File: src/rtl/cmutex_merge_rr_q.sv
// N-channel mutex merge with an internal output queue.
// Producers raise one-cycle i_drive pulses. Each request waits as a pending bit until
// it wins arbitration. The winner's data is pushed into the queue and the producer is
// acknowledged with a one-cycle o_free. The output side presents one queue entry at a
// time with a one-cycle o_driveNext, and pops that entry when i_freeNext arrives.
//
//   state   | meaning
//   --------+-------------------------------------------------------------
//   ST_IDLE | nothing is presented; load the head when the queue is non-empty
//   ST_WAIT | o_data holds the head; wait for the consumer's i_freeNext
module cmutex_merge_rr_q #(
  parameter int NCH     = 2,
  parameter int WIDTH   = 35,
  parameter int DEPTH   = 4,
  parameter int RR_MODE = 1
) (
  input  logic                       clk,
  input  logic                       rstn,
  input  logic [NCH-1:0]             i_drive,
  input  logic [NCH*WIDTH-1:0]       i_data,
  output logic [NCH-1:0]             o_free,
  output logic                       o_driveNext,
  output logic [WIDTH-1:0]           o_data,
  input  logic                       i_freeNext,
  output logic [$clog2(DEPTH+1)-1:0] o_count,
  output logic                       o_err
);

  localparam int CW = $clog2(DEPTH + 1);
  localparam int AW = $clog2(DEPTH);
  localparam int LW = $clog2(NCH);
  localparam logic [CW-1:0] FULL_C     = CW'(DEPTH);
  localparam logic [LW-1:0] LAST_RST_C = LW'(NCH - 1);

  typedef enum logic {ST_IDLE, ST_WAIT} state_t;

  state_t            r_state;
  state_t            w_state_nxt;
  logic [NCH-1:0]    r_pending;
  logic [LW-1:0]     r_last;
  logic [WIDTH-1:0]  r_mem [DEPTH];
  logic [AW-1:0]     r_wptr;
  logic [AW-1:0]     r_rptr;
  logic [CW-1:0]     r_count;
  logic [NCH-1:0]    r_free;
  logic              r_drive_next;
  logic [WIDTH-1:0]  r_data;
  logic              r_err;

  logic              w_hi_found;
  logic [LW-1:0]     w_hi_idx;
  logic              w_lo_found;
  logic [LW-1:0]     w_lo_idx;
  logic [LW-1:0]     w_winner;
  logic              w_grant;
  logic [NCH-1:0]    w_grant_vec;
  logic [WIDTH-1:0]  w_win_data;
  logic              w_load;
  logic              w_pop;
  logic              w_free_err;
  logic              w_drive_err;

  // Winner search: lowest pending index overall, and lowest pending index above last.
  // Round-robin takes the one above last when it exists, otherwise wraps to the lowest.
  always_comb begin
    w_hi_found = 1'b0;
    w_hi_idx   = '0;
    w_lo_found = 1'b0;
    w_lo_idx   = '0;
    for (int k = NCH - 1; k >= 0; k--) begin
      if (r_pending[k]) begin
        w_lo_found = 1'b1;
        w_lo_idx   = LW'(k);
        if (LW'(k) > r_last) begin
          w_hi_found = 1'b1;
          w_hi_idx   = LW'(k);
        end
      end
    end
    w_winner = ((RR_MODE != 0) && w_hi_found) ? w_hi_idx : w_lo_idx;
    // Registered count only: a pop on this edge does not open a slot until the next one.
    w_grant  = w_lo_found && (r_count < FULL_C);
  end

  // Decode the grant to a one-hot vector and select the winner's data slice.
  always_comb begin
    w_grant_vec = '0;
    w_win_data  = '0;
    for (int k = 0; k < NCH; k++) begin
      if (w_winner == LW'(k)) begin
        w_grant_vec[k] = w_grant;
        w_win_data     = i_data[k*WIDTH +: WIDTH];
      end
    end
  end

  // A request on a channel that is still pending is dropped and flagged.
  assign w_drive_err = |(i_drive & r_pending);

  // Output FSM next-state and control.
  always_comb begin
    w_state_nxt = r_state;
    w_load      = 1'b0;
    w_pop       = 1'b0;
    w_free_err  = 1'b0;
    case (r_state)
      ST_IDLE: begin
        if (i_freeNext) begin
          w_free_err = 1'b1;
        end
        if (r_count != '0) begin
          w_load      = 1'b1;
          w_state_nxt = ST_WAIT;
        end
      end
      ST_WAIT: begin
        if (i_freeNext) begin
          w_pop       = 1'b1;
          w_state_nxt = ST_IDLE;
        end
      end
      default: w_state_nxt = ST_IDLE;
    endcase
  end

  // Output FSM state register.
  always_ff @(posedge clk or negedge rstn) begin
    if (!rstn) begin
      r_state <= ST_IDLE;
    end else begin
      r_state <= w_state_nxt;
    end
  end

  // Pending bits, arbitration pointer and acknowledge pulses.
  always_ff @(posedge clk or negedge rstn) begin
    if (!rstn) begin
      r_pending <= '0;
      r_last    <= LAST_RST_C;
      r_free    <= '0;
    end else begin
      r_pending <= (r_pending & ~w_grant_vec) | (i_drive & ~r_pending);
      r_free    <= w_grant_vec;
      if (w_grant && (RR_MODE != 0)) begin
        r_last <= w_winner;
      end
    end
  end

  // Queue storage; contents need no reset because the pointers define validity.
  always_ff @(posedge clk) begin
    if (w_grant) begin
      r_mem[r_wptr] <= w_win_data;
    end
  end

  // Queue pointers and occupancy.
  always_ff @(posedge clk or negedge rstn) begin
    if (!rstn) begin
      r_wptr  <= '0;
      r_rptr  <= '0;
      r_count <= '0;
    end else begin
      if (w_grant) begin
        r_wptr <= r_wptr + AW'(1);
      end
      if (w_pop) begin
        r_rptr <= r_rptr + AW'(1);
      end
      case ({w_grant, w_pop})
        2'b10:   r_count <= r_count + CW'(1);
        2'b01:   r_count <= r_count - CW'(1);
        default: r_count <= r_count;
      endcase
    end
  end

  // Output presentation and the sticky protocol-error flag.
  always_ff @(posedge clk or negedge rstn) begin
    if (!rstn) begin
      r_drive_next <= 1'b0;
      r_data       <= '0;
      r_err        <= 1'b0;
    end else begin
      r_drive_next <= w_load;
      if (w_load) begin
        r_data <= r_mem[r_rptr];
      end
      r_err <= r_err | w_drive_err | w_free_err;
    end
  end

  assign o_free      = r_free;
  assign o_driveNext = r_drive_next;
  assign o_data      = r_data;
  assign o_count     = r_count;
  assign o_err       = r_err;

endmodule

File: config.mk
export PLATFORM = ihp-sg13g2
export DESIGN_NAME = cmutex_merge_rr_q
export DESIGN_NICKNAME = d
export VERILOG_FILES = /design/src/rtl/cmutex_merge_rr_q.sv
export SDC_FILE = /design/constraint.sdc
export NUM_CORES = 1
export LEC_CHECK = 0
export ABC_AREA = 1
export CAP_MARGIN = 40
export CORE_AREA = 17 17 283 154
export DETAILED_ROUTE_END_ITERATION = 7
export DIE_AREA = 0 0 300 171
export DONT_BUFFER_PORTS = 1
export GPL_ROUTABILITY_DRIVEN = 0
export PLACE_DENSITY = 0.67
export SKIP_CTS_REPAIR_TIMING = 1
export SKIP_LAST_GASP = 1
export SLEW_MARGIN = 30
export SYNTH_ARGS = -nofsm -noshare
export SYNTH_HDL_FRONTEND = slang
export SYNTH_SLANG_ARGS = --single-unit
File: constraint.sdc
create_clock -name clk -period 2.7 [get_ports clk]
set_input_delay 0.54 -clock clk [delete_from_list [all_inputs] [get_ports clk]]
set_output_delay 0.54 -clock clk [all_outputs]
set_load 0.05 [all_outputs]
Word level (Yosys, flattened, before mapping) --
Memory sizes are Yosys's and may differ from the RTL's. A register that Yosys moved wholly into a read port is not among the register bits. Index checks and enable logic that the tools add are counted.
Cells by class: $lt $le $gt $ge 2, $add $sub $neg 4, muxes and demuxes 19, bitwise logic cells 9, eq/ne operators 2, reductions and logical operators 5
Operator list (count):
- $mux 35 | 1
- $mux 1 | 16
- $and 2x2->2 | 3
- $pmux 3 s2 | 1
- $add 2x1->2 const B | 2
- $not 2->2 | 2
- $add 3x1->3 const B | 1
- $lt 3x3->1 const B | 1
- $reduce_bool 3->1 | 1
- $sub 3x1->3 const B | 1
- $eq 2x1->1 const B | 1
- $eq 2x2->1 const B | 1
- $or 1x1->1 | 2
- $or 2x2->2 | 1
- $pmux 1 s2 | 1
- $reduce_bool 2->1 | 1
- $reduce_or 2->1 | 1
- $gt 1x1->1 const A | 1
- $logic_and 1x1->1 | 1
- $logic_not 1->1 | 1
- $not 1->1 | 1
Word-level totals: RAM bits 140, register bits after elaboration 15, output and inout port bits 42, memories 1
Memory list:
- r_mem | words 4, bits a word 35, rd ports 1, clocked after Yosys merged registers in 1, write ports 1, line 41 | logic [WIDTH-1:0] r_mem [DEPTH];

Depth between registers and ports, before layout --
Gate-level depths: netlist (run 1).
depth after elaboration 8, mapped depth 9, depth with buffers taken out 7

Worst setup path before layout (run 1) --
Ideal clock, no wire load.
kind in2reg, start input port i_freeNext, end register r_count[2] (netlist: o_count[2]), data required time 2576 ps, cell stages on the path 5, path slack 1665 ps, library setup time 124 ps, data arrival time 910 ps, cell sequence nand2_1 -> inv_1 -> nand3_1 -> nand2_1 -> xnor2_1
On the way: cells in the longest elaborated chain, start to end 4, elaborated cells on any way between the ends 6
RTL lines:
- from (decl) | line 24 | input logic i_freeNext,
- $mux 1 (*) | line 117 | if (i_freeNext) begin
- $mux 1 (*) | line 106 | case (r_state)
- $eq 2x1->1 or $eq 2x2->1 (tied branches) | line 170 | case ({w_grant, w_pop})
- $pmux 3 s2 or $reduce_bool 2->1 (tied branches)
- to (signal assigned) | line 171 | 2'b10: r_count <= r_count + CW'(1);
- to (signal assigned) | line 172 | 2'b01: r_count <= r_count - CW'(1);
- to (signal assigned) | line 173 | default: r_count <= r_count;
- to (decl) | line 44 | logic [CW-1:0] r_count;
Every way passes the cells marked *; elsewhere a longest branch is shown, timed or not. A chain may end at the register's enable or synchronous reset.

Worst setup path in the final report (run 1) --
start register r_count[2] (netlist: o_count[2]), end memory r_mem[1][18]
On the way: cells in the longest elaborated chain, start to end 4
RTL lines:
- $lt 3x3->1 | line 82 | w_grant = w_lo_found && (r_count < FULL_C);
- $logic_and 1x1->1 | line 82
- $mux 1 | line 152 | if (w_grant) begin
- $mux 1 (implied by the code) | line 153 | r_mem[r_wptr] <= w_win_data;
- to (decl) | line 41
No other way between the ends.

==> results of run 1 <==
## path summary, 6_finish.rpt
check / start / endpoint / slack (ps) / cells after the start
hold reg to reg: r_mem[0][22]$_DFFE_PP_ / r_mem[0][22]$_DFFE_PP_ / 300 / 2
max in group asynchronous: rstn / o_data[25]$_DFFE_PN0P_ / 2390 / 0
setup / recovery: o_count[2]$_DFFE_PN0P_ / r_mem[1][18]$_DFFE_PP_ / 1020 / 8
hold / removal: rstn / o_data[4]$_DFFE_PN0P_ / 270 / 0
min in group clk: i_drive[1] / r_pending[1]$_DFF_PN0_ / 280 / 2
setup reg to reg: o_count[2]$_DFFE_PN0P_ / r_mem[1][18]$_DFFE_PP_ / 1020 / 8
## logic make-up after synthesis
family / Yosys count / synth area share, %
and+or+nand+nor: 344 / 14.6
AOI/OAI and AO/OA: 324 / 16.8
buffers and inverters: 258 / 14.9
DFF: 190 / 53.2
xor gates and xnor gates: 5 / 0.415
other: 1 / 0.0415
## registers in the layout, indices dropped and copies added, names as in the netlist
name / flops
r_pending: 2
o_count: 3
o_data: 35
o_free: 2
o_driveNext: 1
r_rptr: 2
r_mem: 140
o_err: 1
r_last: 1
r_state: 1
r_wptr: 2
## per-layer routing
| metal | GRT usage [%] | vias up | share of wire (%) |
|---|---|---|---|
| Metal1 | - | 3962 | - |
| Metal2 | 20.2 | 3204 | 56 |
| Metal3 | 12.7 | 68 | 43 |
| Metal4 | 0 | 0 | 1.2 |
| Metal5 | 0 | - | 0 |
## through the flow
step                worst slack, ps  power, mW  cells  area, um2  util [%]
finish                         1020       12.6   1341      19200      54.6
detailed placement             1000       9.99   1290      17700      50.3
global placement               1080       9.88   1290      17700      50.3
global route                    855       13.4   1341      19200      54.6
CTS                             998       12.7   1341      19200      54.6
floorplan                      1670       9.58   1261      18500         -
## cells in the mapped netlist
library cell | instances | area, um2
sg13g2_xnor2_1 | 4 | 58.1
sg13g2_xor2_1 | 1 | 14.5
sg13g2_nand2_1 | 324 | 2350
sg13g2_and2_1 | 2 | 18.1
sg13g2_nor2_1 | 6 | 43.5
sg13g2_a21o_1 | 1 | 12.7
sg13g2_buf_4 | 7 | 102
sg13g2_buf_1 | 6 | 43.5
sg13g2_nand2_2 | 3 | 32.7
sg13g2_inv_2 | 4 | 29.0
sg13g2_buf_16 | 16 | 726
sg13g2_tiehi | 1 | 7.26
sg13g2_dfrbpq_1 | 190 | 9310
sg13g2_nor3_2 | 4 | 65.3
sg13g2_buf_8 | 23 | 543
sg13g2_nor2_2 | 1 | 10.9
sg13g2_inv_4 | 2 | 21.8
sg13g2_o21ai_1 | 248 | 2250
sg13g2_buf_2 | 17 | 154
sg13g2_inv_1 | 183 | 996
sg13g2_a21oi_1 | 75 | 680
sg13g2_nand3_1 | 4 | 36.3
## power groups by stage
| stage | Combinational, mW | Clock (mW) | Sequential (mW) |
|---|---|---|---|
| finish | 3.29 | 2.64 | 6.66 |
| global route | 3.81 | 2.80 | 6.76 |
| CTS | 3.32 | 2.67 | 6.68 |
| detailed placement | 3.28 | 0 | 6.71 |
| global placement | 3.19 | 0 | 6.69 |
| floorplan | 3.06 | 0 | 6.53 |
## area by class of cell
type	instances	area [um2]	area share (%)
Sequential cell	190	9310	48.5
Tie cell	140	1020	5.30
Inverter	189	1050	5.46
Clock buffer	49	1500	7.84
Clock inverter	2	10.9	0.0568
Multi-Input combinational cell	673	5570	29.1
Timing Repair Buffer	98	717	3.74
==> results.sh, run 1 <==
export IMPL_critical_path_buf_inv_count=4
export IMPL_failed_checks="fanout limit"
export IMPL_synth_ff_latch_count=190
export IMPL_worst_setup_path_type="flip-flop to flip-flop"
export IMPL_syn2layout_area_growth_pct=9.56
export IMPL_irDropWorstVdd_mv=12.1
export IMPL_ios=117
export IMPL_tns_ps=0
export IMPL_final_min_period_over_clock_period_pct=62.1
export IMPL_metal4_length_um=373
export IMPL_slew_viol_final=0
export IMPL_clk_root_buffer_cell="sg13g2_buf_8"
export IMPL_num_clock_sinks=190
export IMPL_tapcell_inserted=0
export IMPL_outcome="finished, violations left"
export IMPL_maxCapViolCount=0
export IMPL_layout_common_cells="sg13g2_nand2_1, sg13g2_o21ai_1, sg13g2_dfrbpq_1"
export IMPL_timing_fmax_mhz=597
export IMPL_antenna_diode_count=0
export IMPL_clockBufferDepth=3
export IMPL_finalHoldViolCount=0
export IMPL_tritoncts="built"
export IMPL_floorplan_die_area_um2=51300
export IMPL_grt_start_max_net_pins=51
export IMPL_cpMostUsedCell="sg13g2_buf_1"
export IMPL_worst_path_largest_cell_delay_ps=340
export IMPL_final_fill_count=1970
export IMPL_grt_overflow=0
export IMPL_grt_setup_unrepaired="false"
export IMPL_grt_util_all_layers_pct=8.02
export IMPL_routed_wire_length_per_instance_um=23.0
export IMPL_pwr_share_seq_pct=52.9
export IMPL_layout_cells_most_common="sg13g2_nand2_1"
export IMPL_final_setup_viol_count=0
export IMPL_core_area_um2=35100
export IMPL_detail_route_drc_violations=0
export IMPL_power_switching_fraction_pct=31.7
export IMPL_power_density_nw_per_um2=656
export IMPL_max_slew_margin_rel_pct=84.0
export IMPL_critical_path_cell_chain="inv_4 -> nand2_2 -> nor3_2 -> buf_1 -> buf_1 -> buf_1 -> nand2_1 -> o21ai_1"
export IMPL_timing_critical_path_slowest_stage_cell="sg13g2_dfrbpq_1"
export IMPL_route_detailed_vias_per_inst=5.39
export IMPL_worst_slew_pin_transition_ps=401
export IMPL_drtPass1Iterations=4
export IMPL_cts_reportedPaths_clkPinSlew_ps=30
export IMPL_p_int_mw=8.59
export IMPL_die_y_um=171
export IMPL_switching_component_of_the_power_mw=3.99
export IMPL_rows=35
export IMPL_vias_in_the_first_global_route=7491
export IMPL_buffer_ports_inserted=0
export IMPL_setup_worst_path_start_class="flip-flop"
export IMPL_die_width_um=300
export IMPL_min_period_ps=1680
export IMPL_synthesis_instances=1122
export IMPL_synth_seq_area_share_pct=53.2
export IMPL_drive_above_1_share_pct=4.92
export IMPL_setup_worst_path_end_class="flip-flop"
export IMPL_ant_nets=0
export IMPL_timing_critical_path_fanout_max=8
export IMPL_number_of_antenna_violations_at_the_first_check_in_global_routing=0
export IMPL_timing_critical_path_max_delay_family="buffers and inverters"
export IMPL_final_nets=1416
export IMPL_ys_warn_count=1
export IMPL_hold_class="primary input to async pin"
export IMPL_power_clock_fraction_pct=21.0
export IMPL_post_dp_hpwl_um=23200
export IMPL_routed_wirelength_um=30900
export IMPL_cp_data_arrival_time_ps=1910
export IMPL_timing_hold_ws_ps=275
export IMPL_route_metal3_wl_um=13300
export IMPL_clkLatencyLatePin_ps=380
export IMPL_syn_mean_instance_area_um2=15.6
export IMPL_power_combinational_fraction_pct=26.1
export IMPL_cts_buffers=49
export IMPL_detail_route_wirelength_metal2_um=17100
export IMPL_yosys_cell_types_count=22
export IMPL_finalClockSkew_ps=8.87
export IMPL_drt_iter0_drc=317
export IMPL_cp_required_ps=2940
export IMPL_grt_pass1_wl_um=48900
export IMPL_leakage_nw=1090
export IMPL_htreeDepth=5
export IMPL_post_synth_instance_area_um2=17500
export IMPL_count_of_vias_placed_by_the_detailed_router=7234
export IMPL_drv_fanout=1
export IMPL_initial_core_util_pct=49.8
(Power assumes the default switching activity.)
==> inputs of run 2 (changes only) <==
Clock period 2.7 ns to 1.6 ns, I/O delays scaled along.
==> run 2 against run 1 <==
The run still ends with fanout limit unresolved; via count increased by 3.6%; power rose by 72%; count of clock-buffer cells in the layout unchanged; clock power is 69% higher; worst setup slack got worse by 750 ps; non-clock buffer count increased by 27; cell count up 2.0%; hold slack lost 230 ps; sequential power increased by 67%; first-iteration DRC count decreased by 12%; critical endpoint is now r_mem[0][22]$_DFFE_PP_.
==> results.sh, run 2 (synthesis gave the netlist of run 1 again) <==
export IMPL_grt_overflow=0
export IMPL_ios=117
export IMPL_clk_root_buffer_cell="sg13g2_buf_8"
export IMPL_die_width_um=300
export IMPL_setup_worst_path_start_class="flip-flop"
export IMPL_drive_above_1_share_pct=6.21
export IMPL_final_fill_count=1948
export IMPL_finalClockSkew_ps=5.26
export IMPL_tritoncts="built"
export IMPL_layout_common_cells="sg13g2_nand2_1, sg13g2_o21ai_1, sg13g2_dfrbpq_1"
export IMPL_drt_iter0_drc=279
export IMPL_clockBufferDepth=3
export IMPL_routed_wire_length_per_instance_um=23.2
export IMPL_slew_viol_final=0
export IMPL_r2r_slack_ps=270
export IMPL_num_clock_sinks=190
export IMPL_largest_reg_flops=140
export IMPL_die_y_um=171
export IMPL_leakage_nw=1080
export IMPL_irDropWorstVdd_mv=20.1
export IMPL_failed_checks="fanout limit"
export IMPL_post_dp_hpwl_um=24000
export IMPL_rows=35
export IMPL_cp_required_ps=1840
export IMPL_initial_core_util_pct=49.8
export IMPL_grt_pass1_wl_um=50300
export IMPL_finalHoldViolCount=0
export IMPL_drtPass1Iterations=4
export IMPL_layout_cells_non_filler=1368
export IMPL_core_area_um2=35100
export IMPL_grt_util_all_layers_pct=8.31
export IMPL_max_slew_margin_rel_pct=87.2
export IMPL_min_period_ps=1330
export IMPL_syn2layout_area_growth_pct=11.6
export IMPL_timing_critical_path_fanout_max=8
export IMPL_grt_setup_unrepaired="false"
export IMPL_cells_after_dpl=1316
export IMPL_sequential_cell_area_um2=9310
export IMPL_multiInputGateArea_um2=5570
export IMPL_ant_nets=0
export IMPL_setup_worst_path_end_class="flip-flop"
export IMPL_power_density_nw_per_um2=1110
export IMPL_final_setup_viol_count=0
export IMPL_vias_in_the_first_global_route=7752
export IMPL_route_detailed_vias_per_inst=5.48
export IMPL_number_of_antenna_violations_at_the_first_check_in_global_routing=0
export IMPL_worst_setup_path_type="flip-flop to flip-flop"
export IMPL_floorplan_die_area_um2=51300
export IMPL_timing_fmax_mhz=752
export IMPL_htreeDepth=5
export IMPL_cts_reportedPaths_clkPinSlew_ps=30
export IMPL_tns_ps=0
export IMPL_clkLatencyLatePin_ps=370
export IMPL_max_flop_register="r_mem"
export IMPL_detail_route_drc_violations=0
export IMPL_layout_cells_most_common="sg13g2_nand2_1"
export IMPL_hold_class="primary input to async pin"
export IMPL_final_nets=1443
export IMPL_routed_wirelength_um=31800
export IMPL_final_min_period_over_clock_period_pct=83.1
export IMPL_outcome="finished, violations left"
export IMPL_drv_fanout=1
export IMPL_grt_start_max_net_pins=51
export IMPL_worst_slew_pin_transition_ps=320
export IMPL_maxCapViolCount=0
export IMPL_count_of_vias_placed_by_the_detailed_router=7497
export IMPL_antenna_diode_count=0
export IMPL_cts_buffers=49
export IMPL_cp_data_arrival_time_ps=1570
export IMPL_buffer_ports_inserted=0
export IMPL_tapcell_inserted=0
-- run 2: cell types whose count changed in the layout (fill, tap and decap cells not counted), sizes merged --
cell         delta
buf            +26
dlygate4sd3     +1
-- run 2: area by class of cell --
class / count / area share (%)
flip-flops and latches: 190 / 47.6
multi-input cells: 673 / 28.5
clock buffers: 49 / 7.70
repair buffers: 125 / 5.52
inverters: 189 / 5.36
tie cells: 140 / 5.20
clock inverters: 2 / 0.0557
-- run 2: worst max-delay path, stage by stage, from the launching register on --
cell and delay (ps):
sg13g2_dfrbpq_1 200, sg13g2_nand2_1 60, sg13g2_nand2_2 220, sg13g2_buf_8 160
sg13g2_buf_1 110, sg13g2_o21ai_1 270, sg13g2_nand2_1 110, sg13g2_o21ai_1 50
-- run 2: metal layers --
metal,GRT usage [%],vias to the layer above,wire length [um]
Metal1,-,4014,-
Metal2,21.0,3341,17500
Metal3,13.1,140,13500
Metal4,0,2,725
Metal5,0,-,9
-- run 2: path summary, 6_finish.rpt --
check	to	depth (start not counted)	start
worst max-delay path	r_mem[0][22]$_DFFE_PP_	7	r_pending[0]$_DFF_PN0_
worst min-delay path	o_data[0]$_DFFE_PN0P_	0	rstn
worst max register to register	r_mem[0][22]$_DFFE_PP_	7	r_pending[0]$_DFF_PN0_
worst min register to register	r_mem[0][33]$_DFFE_PP_	2	r_mem[0][33]$_DFFE_PP_
max in group asynchronous	o_data[20]$_DFFE_PN0P_	0	rstn
min in group clk	r_pending[1]$_DFF_PN0_	2	i_drive[1]
-- run 2: power breakdown --
| group | total (mW) | switching, mW | internal, mW |
|---|---|---|---|
| Combinational | 6.05 | 4.00 | 2.05 |
| Sequential | 11.1 | 1.41 | 9.71 |
| Clock | 4.45 | 1.48 | 2.97 |
-- run 2: stage by stage --
step	power (mW)	instance area [um2]	hold slack, ps	util, %	setup slack [ps]
3_5_place_dp	17.2	18000	290	51.3	239
6_report	21.6	19500	48.5	55.6	270
3_3_place_gp	17.0	18000	288	51.3	310
4_1_cts	21.7	19500	3.51	55.6	263
2_1_floorplan	16.2	18500	277	-	581
5_1_grt	22.9	19500	28.1	55.6	101
